==> src/rtl/saradc_sar_ctrl.sv <==
// saradc_sar_ctrl: parametrised SAR conversion controller with power-of-two averaging
// and a valid/ready result handshake.
module saradc_sar_ctrl #(
    parameter int NBITS      = 8,
    parameter int SAMPLE_CYC = 2,
    parameter int AVG_LOG2   = 0
) (
    input  logic             clk,
    input  logic             rst,
    input  logic             start_i,
    input  logic             comp_i,
    output logic             sample_o,
    output logic [NBITS-1:0] dac_o,
    output logic             busy_o,
    output logic [NBITS-1:0] data_o,
    output logic             valid_o,
    input  logic             ready_i
);
    typedef enum logic [1:0] {IDLE, SAMPLE, CONV, DONE} state_e;
    localparam int AW = NBITS + AVG_LOG2;
    localparam logic [AVG_LOG2:0] LAST = (AVG_LOG2 + 1)'((1 << AVG_LOG2) - 1);
    state_e              state_q, state_d;
    logic [4:0]          cnt_q, cnt_d;
    logic [NBITS-1:0]    code_q, code_d, trial, code_new, data_q, data_d;
    logic [AW-1:0]       acc_q, acc_d, acc_sum;
    logic [AVG_LOG2:0]   nconv_q, nconv_d;
    logic                busy_q;
    // cnt_q counts sampling cycles in SAMPLE and holds the bit index in CONV
    assign trial    = code_q | (NBITS'(1) << cnt_q);
    assign code_new = comp_i ? trial : code_q;
    assign acc_sum  = acc_q + AW'(code_new);
    always_ff @(posedge clk) begin
        if (rst) begin
            state_q <= IDLE;
            cnt_q   <= '0;
            code_q  <= '0;
            acc_q   <= '0;
            nconv_q <= '0;
            data_q  <= '0;
            busy_q  <= 1'b0;
        end else begin
            state_q <= state_d;
            cnt_q   <= cnt_d;
            code_q  <= code_d;
            acc_q   <= acc_d;
            nconv_q <= nconv_d;
            data_q  <= data_d;
            busy_q  <= state_d != IDLE;
        end
    end
    always_comb begin
        state_d = state_q;
        cnt_d   = cnt_q;
        code_d  = code_q;
        acc_d   = acc_q;
        nconv_d = nconv_q;
        data_d  = data_q;
        case (state_q)
            IDLE: if (start_i) begin
                state_d = SAMPLE;
                cnt_d   = '0;
                acc_d   = '0;
                nconv_d = '0;
            end
            SAMPLE: if (cnt_q == 5'(SAMPLE_CYC - 1)) begin
                state_d = CONV;
                cnt_d   = 5'(NBITS - 1);
                code_d  = '0;
            end else begin
                cnt_d = cnt_q + 5'd1;
            end
            CONV: begin
                code_d = code_new;
                cnt_d  = cnt_q - 5'd1;
                if (cnt_q == '0) begin
                    acc_d   = acc_sum;
                    nconv_d = nconv_q + 1'b1;
                    cnt_d   = '0;
                    state_d = nconv_q == LAST ? DONE : SAMPLE;
                    data_d  = nconv_q == LAST ? NBITS'(acc_sum >> AVG_LOG2) : data_q;
                end
            end
            DONE: if (ready_i) begin
                state_d = start_i ? SAMPLE : IDLE;
                cnt_d   = '0;
                acc_d   = '0;
                nconv_d = '0;
            end
            default: state_d = IDLE;
        endcase
    end
    always_comb begin
        sample_o = state_q == SAMPLE;
        dac_o    = state_q == CONV ? trial : '0;
        valid_o  = state_q == DONE;
        busy_o   = busy_q;
        data_o   = data_q;
    end
endmodule

==> config.mk <==
export PLATFORM = ihp-sg13g2
export DESIGN_NAME = saradc_sar_ctrl
export DESIGN_NICKNAME = d
export VERILOG_FILES = /design/src/rtl/saradc_sar_ctrl.sv
export SDC_FILE = /design/constraint.sdc
export NUM_CORES = 1
export LEC_CHECK = 0
export BUFFER_PORTS_ARGS = -buffer_cell sg13g2_buf_2
export CAP_MARGIN = 0
export CORE_MARGIN = 24
export CORE_UTILIZATION = 35
export CTS_BUF_LIST = sg13g2_buf_8
export CTS_CLUSTER_DIAMETER = 50
export DETAILED_ROUTE_END_ITERATION = 8
export HOLD_SLACK_MARGIN = 0.12
export SLEW_MARGIN = 20
export SYNTH_ARGS = -nofsm -noshare
export SYNTH_HDL_FRONTEND = slang
export SYNTH_SLANG_ARGS = --single-unit
==> constraint.sdc <==
create_clock -name clk -period 5.2 [get_ports clk]
set_input_delay 0 -clock clk [delete_from_list [all_inputs] [get_ports clk]]
set_output_delay 0 -clock clk [all_outputs]
set_load 0.03 [all_outputs]
# After elaboration in Yosys (flattened, before gate mapping)

Index checks and enable logic that the tools add are counted.

Mux-type cells: 24
Shifts and indexed selects: 1
$add $sub $neg: 4
Reduce and logical (&&, ||, !) cells: 9
Bitwise gates (word level): 2
Eq/ne operators: 8

Operators with widths:

| cell                | count |
|---|---|
| $mux 8              | 6 |
| $pmux 8 s3          | 1 |
| $mux 5              | 4 |
| $pmux 5 s4          | 1 |
| $pmux 8 s2          | 1 |
| $mux 2              | 5 |
| $add 8x8->8         | 1 |
| $or 8x8->8          | 1 |
| $pmux 2 s4          | 1 |
| $shl 1x5->8 const A | 1 |
| $add 5x1->5 const B | 1 |
| $eq 5x1->1 const B  | 1 |
| $logic_not 5->1     | 1 |
| $sub 5x1->5 const B | 1 |
| $eq 2x2->1 const B  | 2 |
| $mux 1              | 4 |
| $ne 2x1->1 const B  | 2 |
| $ne 2x2->1 const B  | 2 |
| $reduce_and 2->1    | 2 |
| $reduce_and 4->1    | 1 |
| $reduce_bool 2->1   | 2 |
| $pmux 1 s3          | 1 |
| $reduce_and 3->1    | 1 |
| $reduce_bool 3->1   | 1 |
| other kinds (4)     | 4 |

Bits of input ports: 5
Output and inout bits: 19
Register bits: 33
Word-level logic and storage cells: 55

# Depth between registers and ports, before layout

Gate-level depths: netlist of run 1.

Word-level depth: 6
Gate-level depth with buffers: 12

# Worst setup path after synthesis of run 1

OpenSTA, ideal clock, no wires.

Kind: reg-to-reg
Start: register cnt_q[3]
End: register data_q[6], in the netlist data_o[6]
Data arrival time: 1.558 ns
Stages on the path, launching flop included: 12
Path buffers: 2
Clock period less this slack: 1.684 ns
Library setup time: 0.127 ns
Path slack: 3.516 ns
Cell sequence: dfrbpq_1 buf_8 or3_1 buf_4 or3_1 nand3_1 a221oi_1 nor3_1 or4_1 a21o_1 and4_1 nor3_2

Longest elaborated chain between the ends: 4
Elaborated cells on any way between the ends: 6

RTL lines:

| element                  | line | text |
|---|---|---|
| start: declaration       | 23   | `logic [4:0] cnt_q, cnt_d;` |
| start signal: assignment | 43   | `cnt_q <= cnt_d;` |
| $shl 1x5->8              | 29   | `assign trial = code_q \| (NBITS'(1) << cnt_q);` |
| $or 8x8->8               | 29   |  |
| $mux 8                   | 30   | `assign code_new = comp_i ? trial : code_q;` |
| $add 8x8->8              | 31   | `assign acc_sum = acc_q + AW'(code_new);` |
| end signal: assignment   | 47   | `data_q <= data_d;` |
| end: declaration         | 24   | `logic [NBITS-1:0] code_q, code_d, trial, code_new, data_q, data_d;` |

Several ways; a longest one is shown, not always the timed one.
A chain may end at the register's enable or synchronous reset.

# Final worst setup path of run 1

Start: register cnt_q[2]
End: register data_q[6], in the netlist data_o[6]

The elaborated chain is that of the path after synthesis.

==> reports/qor.csv, run 1 <==
metric,value,unit
status,"complete, no violations",
Final Cycle Share,36.4,%
hold path depth,4,
I/O pin cnt,24,
Initial Util,36.4,%
share of layout cells above drive strength 1,9.45,%
DP Area,4570,um2
Worst-path clk slew,0.03,ns
routed wl Metal3,3.99,mm
"Clk Latency, worst-skew pair",0.17,ns
Nets,381,
min-delay worst type,in2reg,
register-to-register setup slack,3.31,ns
setup violators final,0,
vias in the first global route,2323,
sequential share of the synthesized area,38.2,%
Sink Count,33,
HPWL Detailed,6.55,mm
n_diodes,0,
drc violations,0,
synthesized netlist cell count,313,
cells on worst reg2reg path,9,
Reg power frac,55.2,%
CTS Buffer Depth,2,
Clk pwr share,32.3,%
Power Density,135,nW/um2
crit path from,cnt_q[2],
routability cong.,0.467,
core area,11600,um2
WP data required,5.24,ns
CTS H-tree depth,3,
Total GRT Usage,4.90,%
Worst EP arrival,1.94,ns
Combinational Power Share,12.5,%
Post-Route WL,8.45,mm
Seq cells post-synth,33,
Final Max Slew Viols,0,
CTS root buf,buf_8,
RSZ-0062 raised after global routing,false,
Worst Min Path Start,rst,
final hold violation count,0,
number of max-cap violations,0,
drt pass-1 iters,4,
Worst VDD drop,0.00102,V
mean number of vias per cell,6.10,
largest net degree at the start of global routing,9,
crit path time final,1.89,ns
WL Metal2,4.15,mm
post-synth cell types,31,
WL Metal4,310,um
n_taps,0,
first-pass GRT wire length,13.9,mm
CP startpoint kind,flip-flop,
Die H,158,um
Area growth syn-to-layout,14.2,%
Final Core Density,41.5,%
Pint,0.512,mW
Slew headroom,85.7,%
setup TNS,0,ns
WL/cell,22.2,um
initial antenna violation count,0,
Crit Path Class,reg2reg,
Final ANT Viol Nets,0,
Lkg Pwr,436,nW
synth warn,1,
row count,28,
post-route cell area,4830,um2
TritonCTS Buffers,9,
"Max FO, Critical Path",8,
DIE AREA,24900,um2
Die W,158,um
post-synthesis area per instance,13.5,um2
CTS tree,done,
Crit. End Element,flip-flop,
Post-Syn Area,4230,um2
Max Fclk,529,MHz
Worst R2R Start,cnt_q[2],
via count,2324,
grt total ovfl,0,
Fin Clk Skew,0.00378,ns
Sw Ratio,21.6,%
worst slew pin tran,0.359,ns
DR iter-0 viols,155,
switching power total,0.142,mW
max-fanout violation count,0,
IO buf count,23,
hold_ws,0.130,ns
==> state kept, by name (all words and copies together), names as in the netlist <==
register,count
busy_o,1
cnt_q,5
data_o,8
nconv_q,1
state_q,2
code_q,8
acc_q,8
==> synthesized netlist by cell type <==
master / n / area [um2]
a21o_1: 10 / 127
a21oi_1: 42 / 381
a221oi_1: 3 / 43.5
a22oi_1: 8 / 86.8
and2_1: 7 / 63.5
and3_1: 3 / 38.1
and4_1: 2 / 29.0
buf_1: 14 / 102
buf_2: 4 / 36.3
buf_4: 3 / 43.5
buf_8: 3 / 70.8
dfrbpq_1: 33 / 1620
inv_1: 11 / 59.9
nand2_1: 23 / 167
nand2b_1: 3 / 27.2
nand2b_2: 1 / 14.5
nand3_1: 22 / 200
nand3b_1: 4 / 50.8
nand4_1: 7 / 76.2
nor2_1: 44 / 319
nor2_2: 1 / 10.9
nor2b_1: 4 / 36.3
nor3_1: 17 / 154
nor3_2: 2 / 32.7
o21ai_1: 23 / 209
or2_1: 5 / 45.4
or3_1: 3 / 38.1
or4_1: 1 / 14.5
tiehi: 1 / 7.26
xnor2_1: 5 / 72.6
xor2_1: 4 / 58.1
==> power groups by stage <==
stage	sequential (mW)	combinational, mW	clock [mW]
after CTS	0.361	0.0815	0.216
after global placement	0.364	0.0801	0
after floorplan	0.363	0.0617	0
final	0.361	0.0817	0.211
after global routing	0.362	0.0919	0.229
after detailed placement	0.364	0.0803	0
==> final timing paths <==
| check | endpoint |
|---|---|
| setup / recovery | data_o[6] |
| hold / removal | data_o[7] |
| setup reg to reg | data_o[6] |
| hold reg to reg | data_o[2] |
==> worst max-delay path, stage by stage (launching register included) <==
cell      delay [ns]
dfrbpq_1        0.27
or3_1           0.19
or3_1           0.11
nand3_1         0.10
a221oi_1        0.35
nor3_1          0.13
or4_1           0.26
a21o_1          0.17
and4_1          0.11
nor3_2          0.08
==> layer usage <==
metal   global-route usage [%]  share of wire, %
Metal2                    11.9                49
Metal3                    8.10                47
Metal4                       0               3.7
Metal5                       0                 0
==> stage by stage <==
stage	cells	setup slack [ns]	total power, mW
after floorplan	345	3.52	0.425
after global placement	364	3.37	0.444
after detailed placement	364	3.34	0.445
after CTS	381	3.32	0.659
after global routing	381	3.11	0.683
final	381	3.31	0.654
==> kinds of logic (layout without fill, tap and decap cells) <==
| logic type | count (synthesis) | count (layout) | share of synthesized area [%] |
|---|---|---|---|
| AO/OA/AOI/OAI | 86 | 86 | 20.0 |
| XOR/XNOR | 9 | 9 | 3.09 |
| buffers and inverters | 35 | 71 | 7.38 |
| flip-flops | 33 | 33 | 38.2 |
| other | 1 | 33 | 0.172 |
| AND/OR/NAND/NOR | 149 | 149 | 31.1 |
==> final cells by class <==
class                           count  area [um2]
Clock inverter                      7        38.1
Sequential cell                    33        1620
Tie cell                           33         240
Inverter                           11        59.9
Clock buffer                        9         212
Timing Repair Buffer               44         370
Fill cell                         778        6800
Multi-Input combinational cell    244        2300
==> placed cells by master, fill, tap and decap left out, types with 18 or more instances in the layout <==
cell,synthesis,routed
inv_1,11,18
nand2_1,23,23
o21ai_1,23,23
buf_2,4,23
dfrbpq_1,33,33
tiehi,1,33
nor2_1,44,44
nand3_1,22,22
a21oi_1,42,42
buf_1,14,20
==> what timing repair did <==
item | 4_1_cts | 5_1_grt
hold endpoints to repair | 1 | 0
setup endpoints to repair | 0 | 0
setup buffers | 0 | 0
resized for setup | 0 | 0
hold buffers | 1 | 0
Power figures use the tool's default switching activity.
==> run 2, diff against run 1 <==
--- a/config.mk
+++ b/config.mk
@@ -5,6 +5,7 @@
 export SDC_FILE = /design/constraint.sdc
 export NUM_CORES = 1
 export LEC_CHECK = 0
+export ABC_AREA = 1
 export BUFFER_PORTS_ARGS = -buffer_cell sg13g2_buf_2
 export CAP_MARGIN = 0
 export CORE_MARGIN = 24
==> constraint.sdc (replaced) <==
create_clock -name clk -period 2 [get_ports clk]
set_input_delay 0 -clock clk [delete_from_list [all_inputs] [get_ports clk]]
set_output_delay 0 -clock clk [all_outputs]
set_load 0.03 [all_outputs]
==> reports/qor.csv, run 2 <==
metric,value,unit,change
n_diodes,0,,unchanged
Worst VDD drop,0.00420,V,+310%
ys flop type,dfrbpq_1,,
setup ws final,0.285,ns,-3.02 ns
Worst-path clk slew,0.03,ns,about the same
sequential share of the synthesized area,45.1,%,+6.9 points
Fin Clk Skew,0.00179,ns,-0.00199 ns
switching power total,0.351,mW,+150%
"commonest non-fill, non-tap cell in the layout",nand2_1,,
CTS H-tree depth,3,,unchanged
Die H,149,um,-5.5%
WL/cell,19.3,um,-13%
Lkg Pwr,363,nW,-17%
row count,26,,-7.1%
"count leader, synth",nand2_1,,
Pint,1.32,mW,+160%
share of layout cells above drive strength 1,14.5,%,+5.0 points
post-synth top area share,45.1,%,+6.9 points
CTS root buf,buf_8,,
via count,1783,,-23%
Reg power frac,56.5,%,+1.3 points
hold_ws,0.129,ns,-0.000999 ns
Final Max Slew Viols,0,,unchanged
synthesized netlist cell count,262,,-16%
max-fanout violation count,0,,unchanged
Slew headroom,83.8,%,-1.9 points
Post-Syn Area,3590,um2,-15%
Power Density,390,nW/um2,+190%
Nets,338,,-11%
post-synth cell types,25,,-19%
most frequent cells in the layout,"nand2_1, inv_1, a21oi_1, dfrbpq_1, tiehi",,
"Clk Latency, worst-skew pair",0.17,ns,about the same
"top cells by count, synth","nand2_1, a21oi_1, dfrbpq_1",,
Die W,149,um,-5.5%
Crit. End Element,flip-flop,,
final hold violation count,0,,unchanged
Post-Route WL,6.53,mm,-23%
Sink Count,33,,unchanged
synth top area cells,"dfrbpq_1, nand2_1, a21oi_1",,
"Max FO, Critical Path",6,,-2
setup violators final,0,,unchanged
CP startpoint kind,flip-flop,,
CTS Buffer Depth,2,,unchanged
Combinational Power Share,10.8,%,-1.7 points
min-delay worst type,in2reg,,
Total GRT Usage,4.36,%,-0.54 points
DR iter-0 viols,110,,-29%
first-pass GRT wire length,10.7,mm,-23%
placed insts,321,,-12%
drt pass-1 iters,4,,unchanged
mean number of vias per cell,5.28,,-14%
worst slew pin tran,0.407,ns,+0.0474 ns
IO buf count,23,,unchanged
Worst EP arrival,1.76,ns,-0.18 ns
crit path time final,1.72,ns,-0.176 ns
post-synth top area cell,dfrbpq_1,,
initial antenna violation count,0,,unchanged
grt total ovfl,0,,unchanged
Clk pwr share,32.7,%,+0.4 points
largest net degree at the start of global routing,9,,unchanged
Area growth syn-to-layout,19.7,%,
I/O pin cnt,24,,unchanged
core area,9910,um2,-15%
Sw Ratio,21.0,%,-0.68 points
post-placement setup slack,0.313,ns,-3.03 ns
post-synthesis area per instance,13.7,um2,+1.3%
Seq cells post-synth,33,,unchanged
postcts setup bufs,0,,unchanged
routability cong.,0.501,,+7.3%
Crit Path Class,reg2reg,,
HPWL Detailed,5.09,mm,-22%
number of max-cap violations,0,,unchanged
n_taps,0,,unchanged
RSZ-0062 raised after global routing,false,,
CTS tree,done,,
WP data required,2.04,ns,-3.20 ns
Final Cycle Share,85.8,%,+49 points
setup TNS,0,ns,unchanged
vias in the first global route,1741,,-25%
Initial Util,36.2,%,-0.16 points
synth warn,1,,unchanged
TritonCTS Buffers,9,,unchanged
Max Fclk,583,MHz,+10%
status,"complete, no violations",,
final std cells w/o fill,338,,-11%
DIE AREA,22300,um2,-11%
drc violations,0,,unchanged
Final ANT Viol Nets,0,,unchanged
[run 2: cell count changes after synthesis, sizes merged, moves of 7 or more]
cell	delta
inv	+22
nor2	-19
nand4	-7
nand2	+38
a21o	-8
nor3	-12
buf	-20
nand3	-14
[run 2: through the flow]
| step | utilization (%) | total power [mW] | cell area, um2 |
|---|---|---|---|
| after global placement | 40.7 | 1.13 | 4030 |
| after floorplan | - | 1.08 | 3820 |
| after CTS | 43.4 | 1.69 | 4290 |
| after detailed placement | 40.7 | 1.13 | 4030 |
| after global routing | 43.4 | 1.75 | 4290 |
| final | 43.4 | 1.68 | 4290 |
[run 2: cells by family after synthesis]
group | Yosys count | share of synthesized area, %
xor gates and xnor gates | 14 | 5.67
buffers and inverters | 38 | 6.98
AOI/OAI and AO/OA | 64 | 16.6
and+or+nand+nor | 112 | 25.4
DFF | 33 | 45.1
other | 1 | 0.202
[run 2: what timing repair did]
action | in CTS | in global routing
hold buffers | 1 | 0
endpoints found under the hold margin | 4 | 0
resized for setup | 0 | 0
[run 2: critical path, stage by stage, from the launching register on]
cell and delay (ns):
dfrbpq_1 0.25, inv_2 0.09, nor2_2 0.08, nand3_1 0.14
nand2_1 0.08, a21oi_1 0.09, o21ai_1 0.15, nand2_1 0.09
nand2_2 0.06, nand2_2 0.05, nand2_2 0.05, nand2_2 0.05
nand2_2 0.05, nand2_2 0.05, nand2_2 0.05, nand2_2 0.05
nand3_1 0.06, nand3_1 0.08, a21oi_1 0.07
[run 2: layout make-up]
| type | count | area (um2) |
|---|---|---|
| clock buffers | 9 | 212 |
| clock inverters | 7 | 38.1 |
| fillers | 644 | 5610 |
| inverters | 33 | 183 |
| multi-input cells | 190 | 1710 |
| flip-flops and latches | 33 | 1620 |
| tie cells | 33 | 240 |
| repair buffers | 33 | 292 |
[run 2: routing by layer]
metal | GRT usage (%) | routed length [um] | up-vias
Metal5 | 0 | 0 | -
Metal4 | 0 | 116 | 0
Metal3 | 6.49 | 2810 | 19
Metal2 | 11.5 | 3610 | 781
Metal1 | - | - | 983
[run 2: final timing paths]
| kind | start | to | slack (ns) | cells after the start |
|---|---|---|---|---|
| setup / recovery | cnt_q[0] | acc_q[7] | 0.28 | 18 |
| hold / removal | ready_i | state_q[1] | 0.13 | 4 |
| setup reg to reg | cnt_q[0] | acc_q[7] | 0.28 | 18 |
| hold reg to reg | code_q[7] | code_q[7] | 0.31 | 2 |
[run 2: power by group through the flow]
stage,Combinational [mW],Clock (mW),Sequential (mW)
global route,0.207,0.589,0.950
detailed placement,0.180,0,0.955
floorplan,0.122,0,0.961
CTS,0.182,0.556,0.947
global placement,0.180,0,0.954
finish,0.181,0.548,0.947
==> run 3, diff against run 2 <==
==> constraint.sdc (replaced) <==
create_clock -name clk -period 1.6 [get_ports clk]
set_input_delay 0 -clock clk [delete_from_list [all_inputs] [get_ports clk]]
set_output_delay 0 -clock clk [all_outputs]
set_load 0.03 [all_outputs]
==> reports/qor.csv, run 3 (synthesis results as in run 2) <==
metric,value,unit,change
row count,26,,unchanged
"commonest non-fill, non-tap cell in the layout",nand2_1,,
register-to-register setup slack,0.02,ns,-0.26 ns
status,"complete, no violations",,
RSZ-0062 raised after global routing,true,,
initial antenna violation count,0,,unchanged
Clk pwr share,32.1,%,-0.6 points
hold path depth,4,,unchanged
CTS H-tree depth,3,,unchanged
via count,1839,,+3.1%
share of layout cells above drive strength 1,15.2,%,+0.67 points
CP startpoint kind,flip-flop,,
CTS Buffer Depth,2,,unchanged
Area growth syn-to-layout,23.9,%,
final hold violation count,0,,unchanged
min-delay worst type,in2reg,,
CTS root buf,buf_8,,
WP data required,1.64,ns,-0.40 ns
IO buf count,23,,unchanged
Worst Hold Path EP,state_q[1],,
Pint,1.67,mW,+26%
placed insts,333,,+3.7%
Die H,149,um,unchanged
Total GRT Usage,4.27,%,-0.096 points
n_diodes,0,,unchanged
Sink Count,33,,unchanged
crit path time final,1.58,ns,-0.137 ns
Worst EP arrival,1.62,ns,-0.14 ns
DP Area,4110,um2,+2.1%
mean number of vias per cell,5.17,,-2.1%
WL/cell,18.2,um,-6.0%
Slew headroom,85.8,%,+2.0 points
TritonCTS Buffers,9,,unchanged
worst slew pin tran,0.357,ns,-0.0498 ns
drc violations,0,,unchanged
DR iter-0 viols,149,,+35%
DIE AREA,22300,um2,unchanged
worst flop-to-flop path endpoint,acc_q[7],,
WL Metal4,162,um,+40%
most frequent cells in the layout,"nand2_1, inv_1, a21oi_1, tiehi, dfrbpq_1",,
max-fanout violation count,0,,unchanged
Crit Path Class,reg2reg,,
Worst R2R Start,cnt_q[3],,
largest net degree at the start of global routing,9,,unchanged
core area,9910,um2,unchanged
"Max FO, Critical Path",5,,-1
Combinational Power Share,12.1,%,+1.3 points
CTS tree,done,,
Worst VDD drop,0.00470,V,+12%
Nets,356,,+5.3%
cells on worst reg2reg path,17,,-1
final std cells w/o fill,356,,+5.3%
switching power total,0.441,mW,+26%
routed wl Metal3,2.79,mm,-0.50%
routability cong.,0.504,,+0.52%
I/O pin cnt,24,,unchanged
n_taps,0,,unchanged
setup violators final,0,,unchanged
Post-Route WL,6.47,mm,-1.0%
WL Metal2,3.49,mm,-3.4%
drt pass-1 iters,4,,unchanged
Sw Ratio,20.8,%,-0.11 points
grt total ovfl,0,,unchanged
Fin Clk Skew,0.00432,ns,+0.00252 ns
Worst-path clk slew,0.03,ns,about the same
Initial Util,36.2,%,unchanged
HPWL Detailed,5.05,mm,-0.73%
number of max-cap violations,0,,unchanged
Lkg Pwr,354,nW,-2.6%
Reg power frac,55.8,%,-0.7 points
Final Max Slew Viols,0,,unchanged
first-pass GRT wire length,10.6,mm,-0.95%
vias in the first global route,1836,,+5.5%
Final ANT Viol Nets,0,,unchanged
Die W,149,um,unchanged
"Clk Latency, worst-skew pair",0.17,ns,about the same
post-route cell area,4450,um2,+3.5%
Final Cycle Share,98.6,%,+13 points
Max Fclk,634,MHz,+8.7%
Power Density,476,nW/um2,+22%
Worst Min Path Start,ready_i,,
Crit. End Element,flip-flop,,
-- run 3: changes by cell type in the layout (fill, tap and decap cells not counted) --
| cell | delta |
|---|---|
| buf_1 | +19 |
| a21oi_1 | -2 |
| a21oi_2 | +2 |
| dfrbpq_1 | -2 |
| dfrbpq_2 | +2 |
| nand2_1 | -2 |
| nand2_2 | +2 |
| buf_2 | -1 |
-- run 3: what timing repair did --
item / 4_1_cts / 5_1_grt
endpoints found under the setup margin: 0 / 6
hold buffers: 1 / 0
endpoints found under the hold margin: 4 / 0
setup buffers: 0 / 6
resized for setup: 0 / 6
-- run 3: metal layers --
metal	vias to the layer above	track usage (%)	share of wire, %
Metal5	-	0	0.37
Metal4	5	0	2.5
Metal3	32	6.78	43
Metal2	779	10.7	54
Metal1	1023	-	-
-- run 3: how the worst max path moves through the flow --
stage                        start        to  cells past startpoint
after floorplan           cnt_q[2]  acc_q[7]                     17
after global placement    cnt_q[3]  acc_q[7]                     18
after detailed placement  cnt_q[3]  acc_q[7]                     18
after CTS                 cnt_q[3]  acc_q[7]                     18
after global routing      cnt_q[3]  acc_q[7]                     17
final                     cnt_q[3]  acc_q[7]                     17
-- run 3: critical path, stage by stage, from the launching register on --
cell and delay (ns):
dfrbpq_2 0.20, nor3_2 0.16, nand2_2 0.09, nand2_2 0.04, nand3_1 0.10, o21ai_1 0.15, nand2_1 0.10, nand2_2 0.05
nand2_2 0.05, nand2_2 0.04, nand2_2 0.05, nand2_2 0.04, nand2_2 0.05, nand2_2 0.05, nand2_2 0.06, nand3_1 0.06
nand3_1 0.09, a21oi_1 0.09
-- run 3: through the flow --
stage / hold WS (ns) / setup slack [ns] / TNS [ns] / power, mW / util (%)
after CTS: 0.124 / 0.00308 / 0 / 2.12 / 44.2
after floorplan: 0.143 / 0.138 / 0 / 1.35 / -
after global routing: 0.168 / -0.109 / -0.320 / 2.21 / 44.9
after global placement: 0.158 / 0.0427 / 0 / 1.43 / 41.5
final: 0.129 / 0.0218 / 0 / 2.12 / 44.9
after detailed placement: 0.158 / 0.0102 / 0 / 1.43 / 41.5
-- run 3: power by group through the flow --
stage               sequential (mW)  clock, mW  combinational, mW
finish                         1.18      0.678              0.256
CTS                            1.18      0.697              0.244
global route                   1.18      0.735              0.289
global placement               1.19          0              0.240
floorplan                      1.20          0              0.153
detailed placement             1.19          0              0.241
-- run 3: area by class of cell --
type                            count  area, um2
Inverter                           33        183
Clock buffer                        9        212
Clock inverter                      7       38.1
Tie cell                           33        240
Fill cell                         648       5460
Timing Repair Buffer               51        421
Sequential cell                    33       1620
Multi-Input combinational cell    190       1730
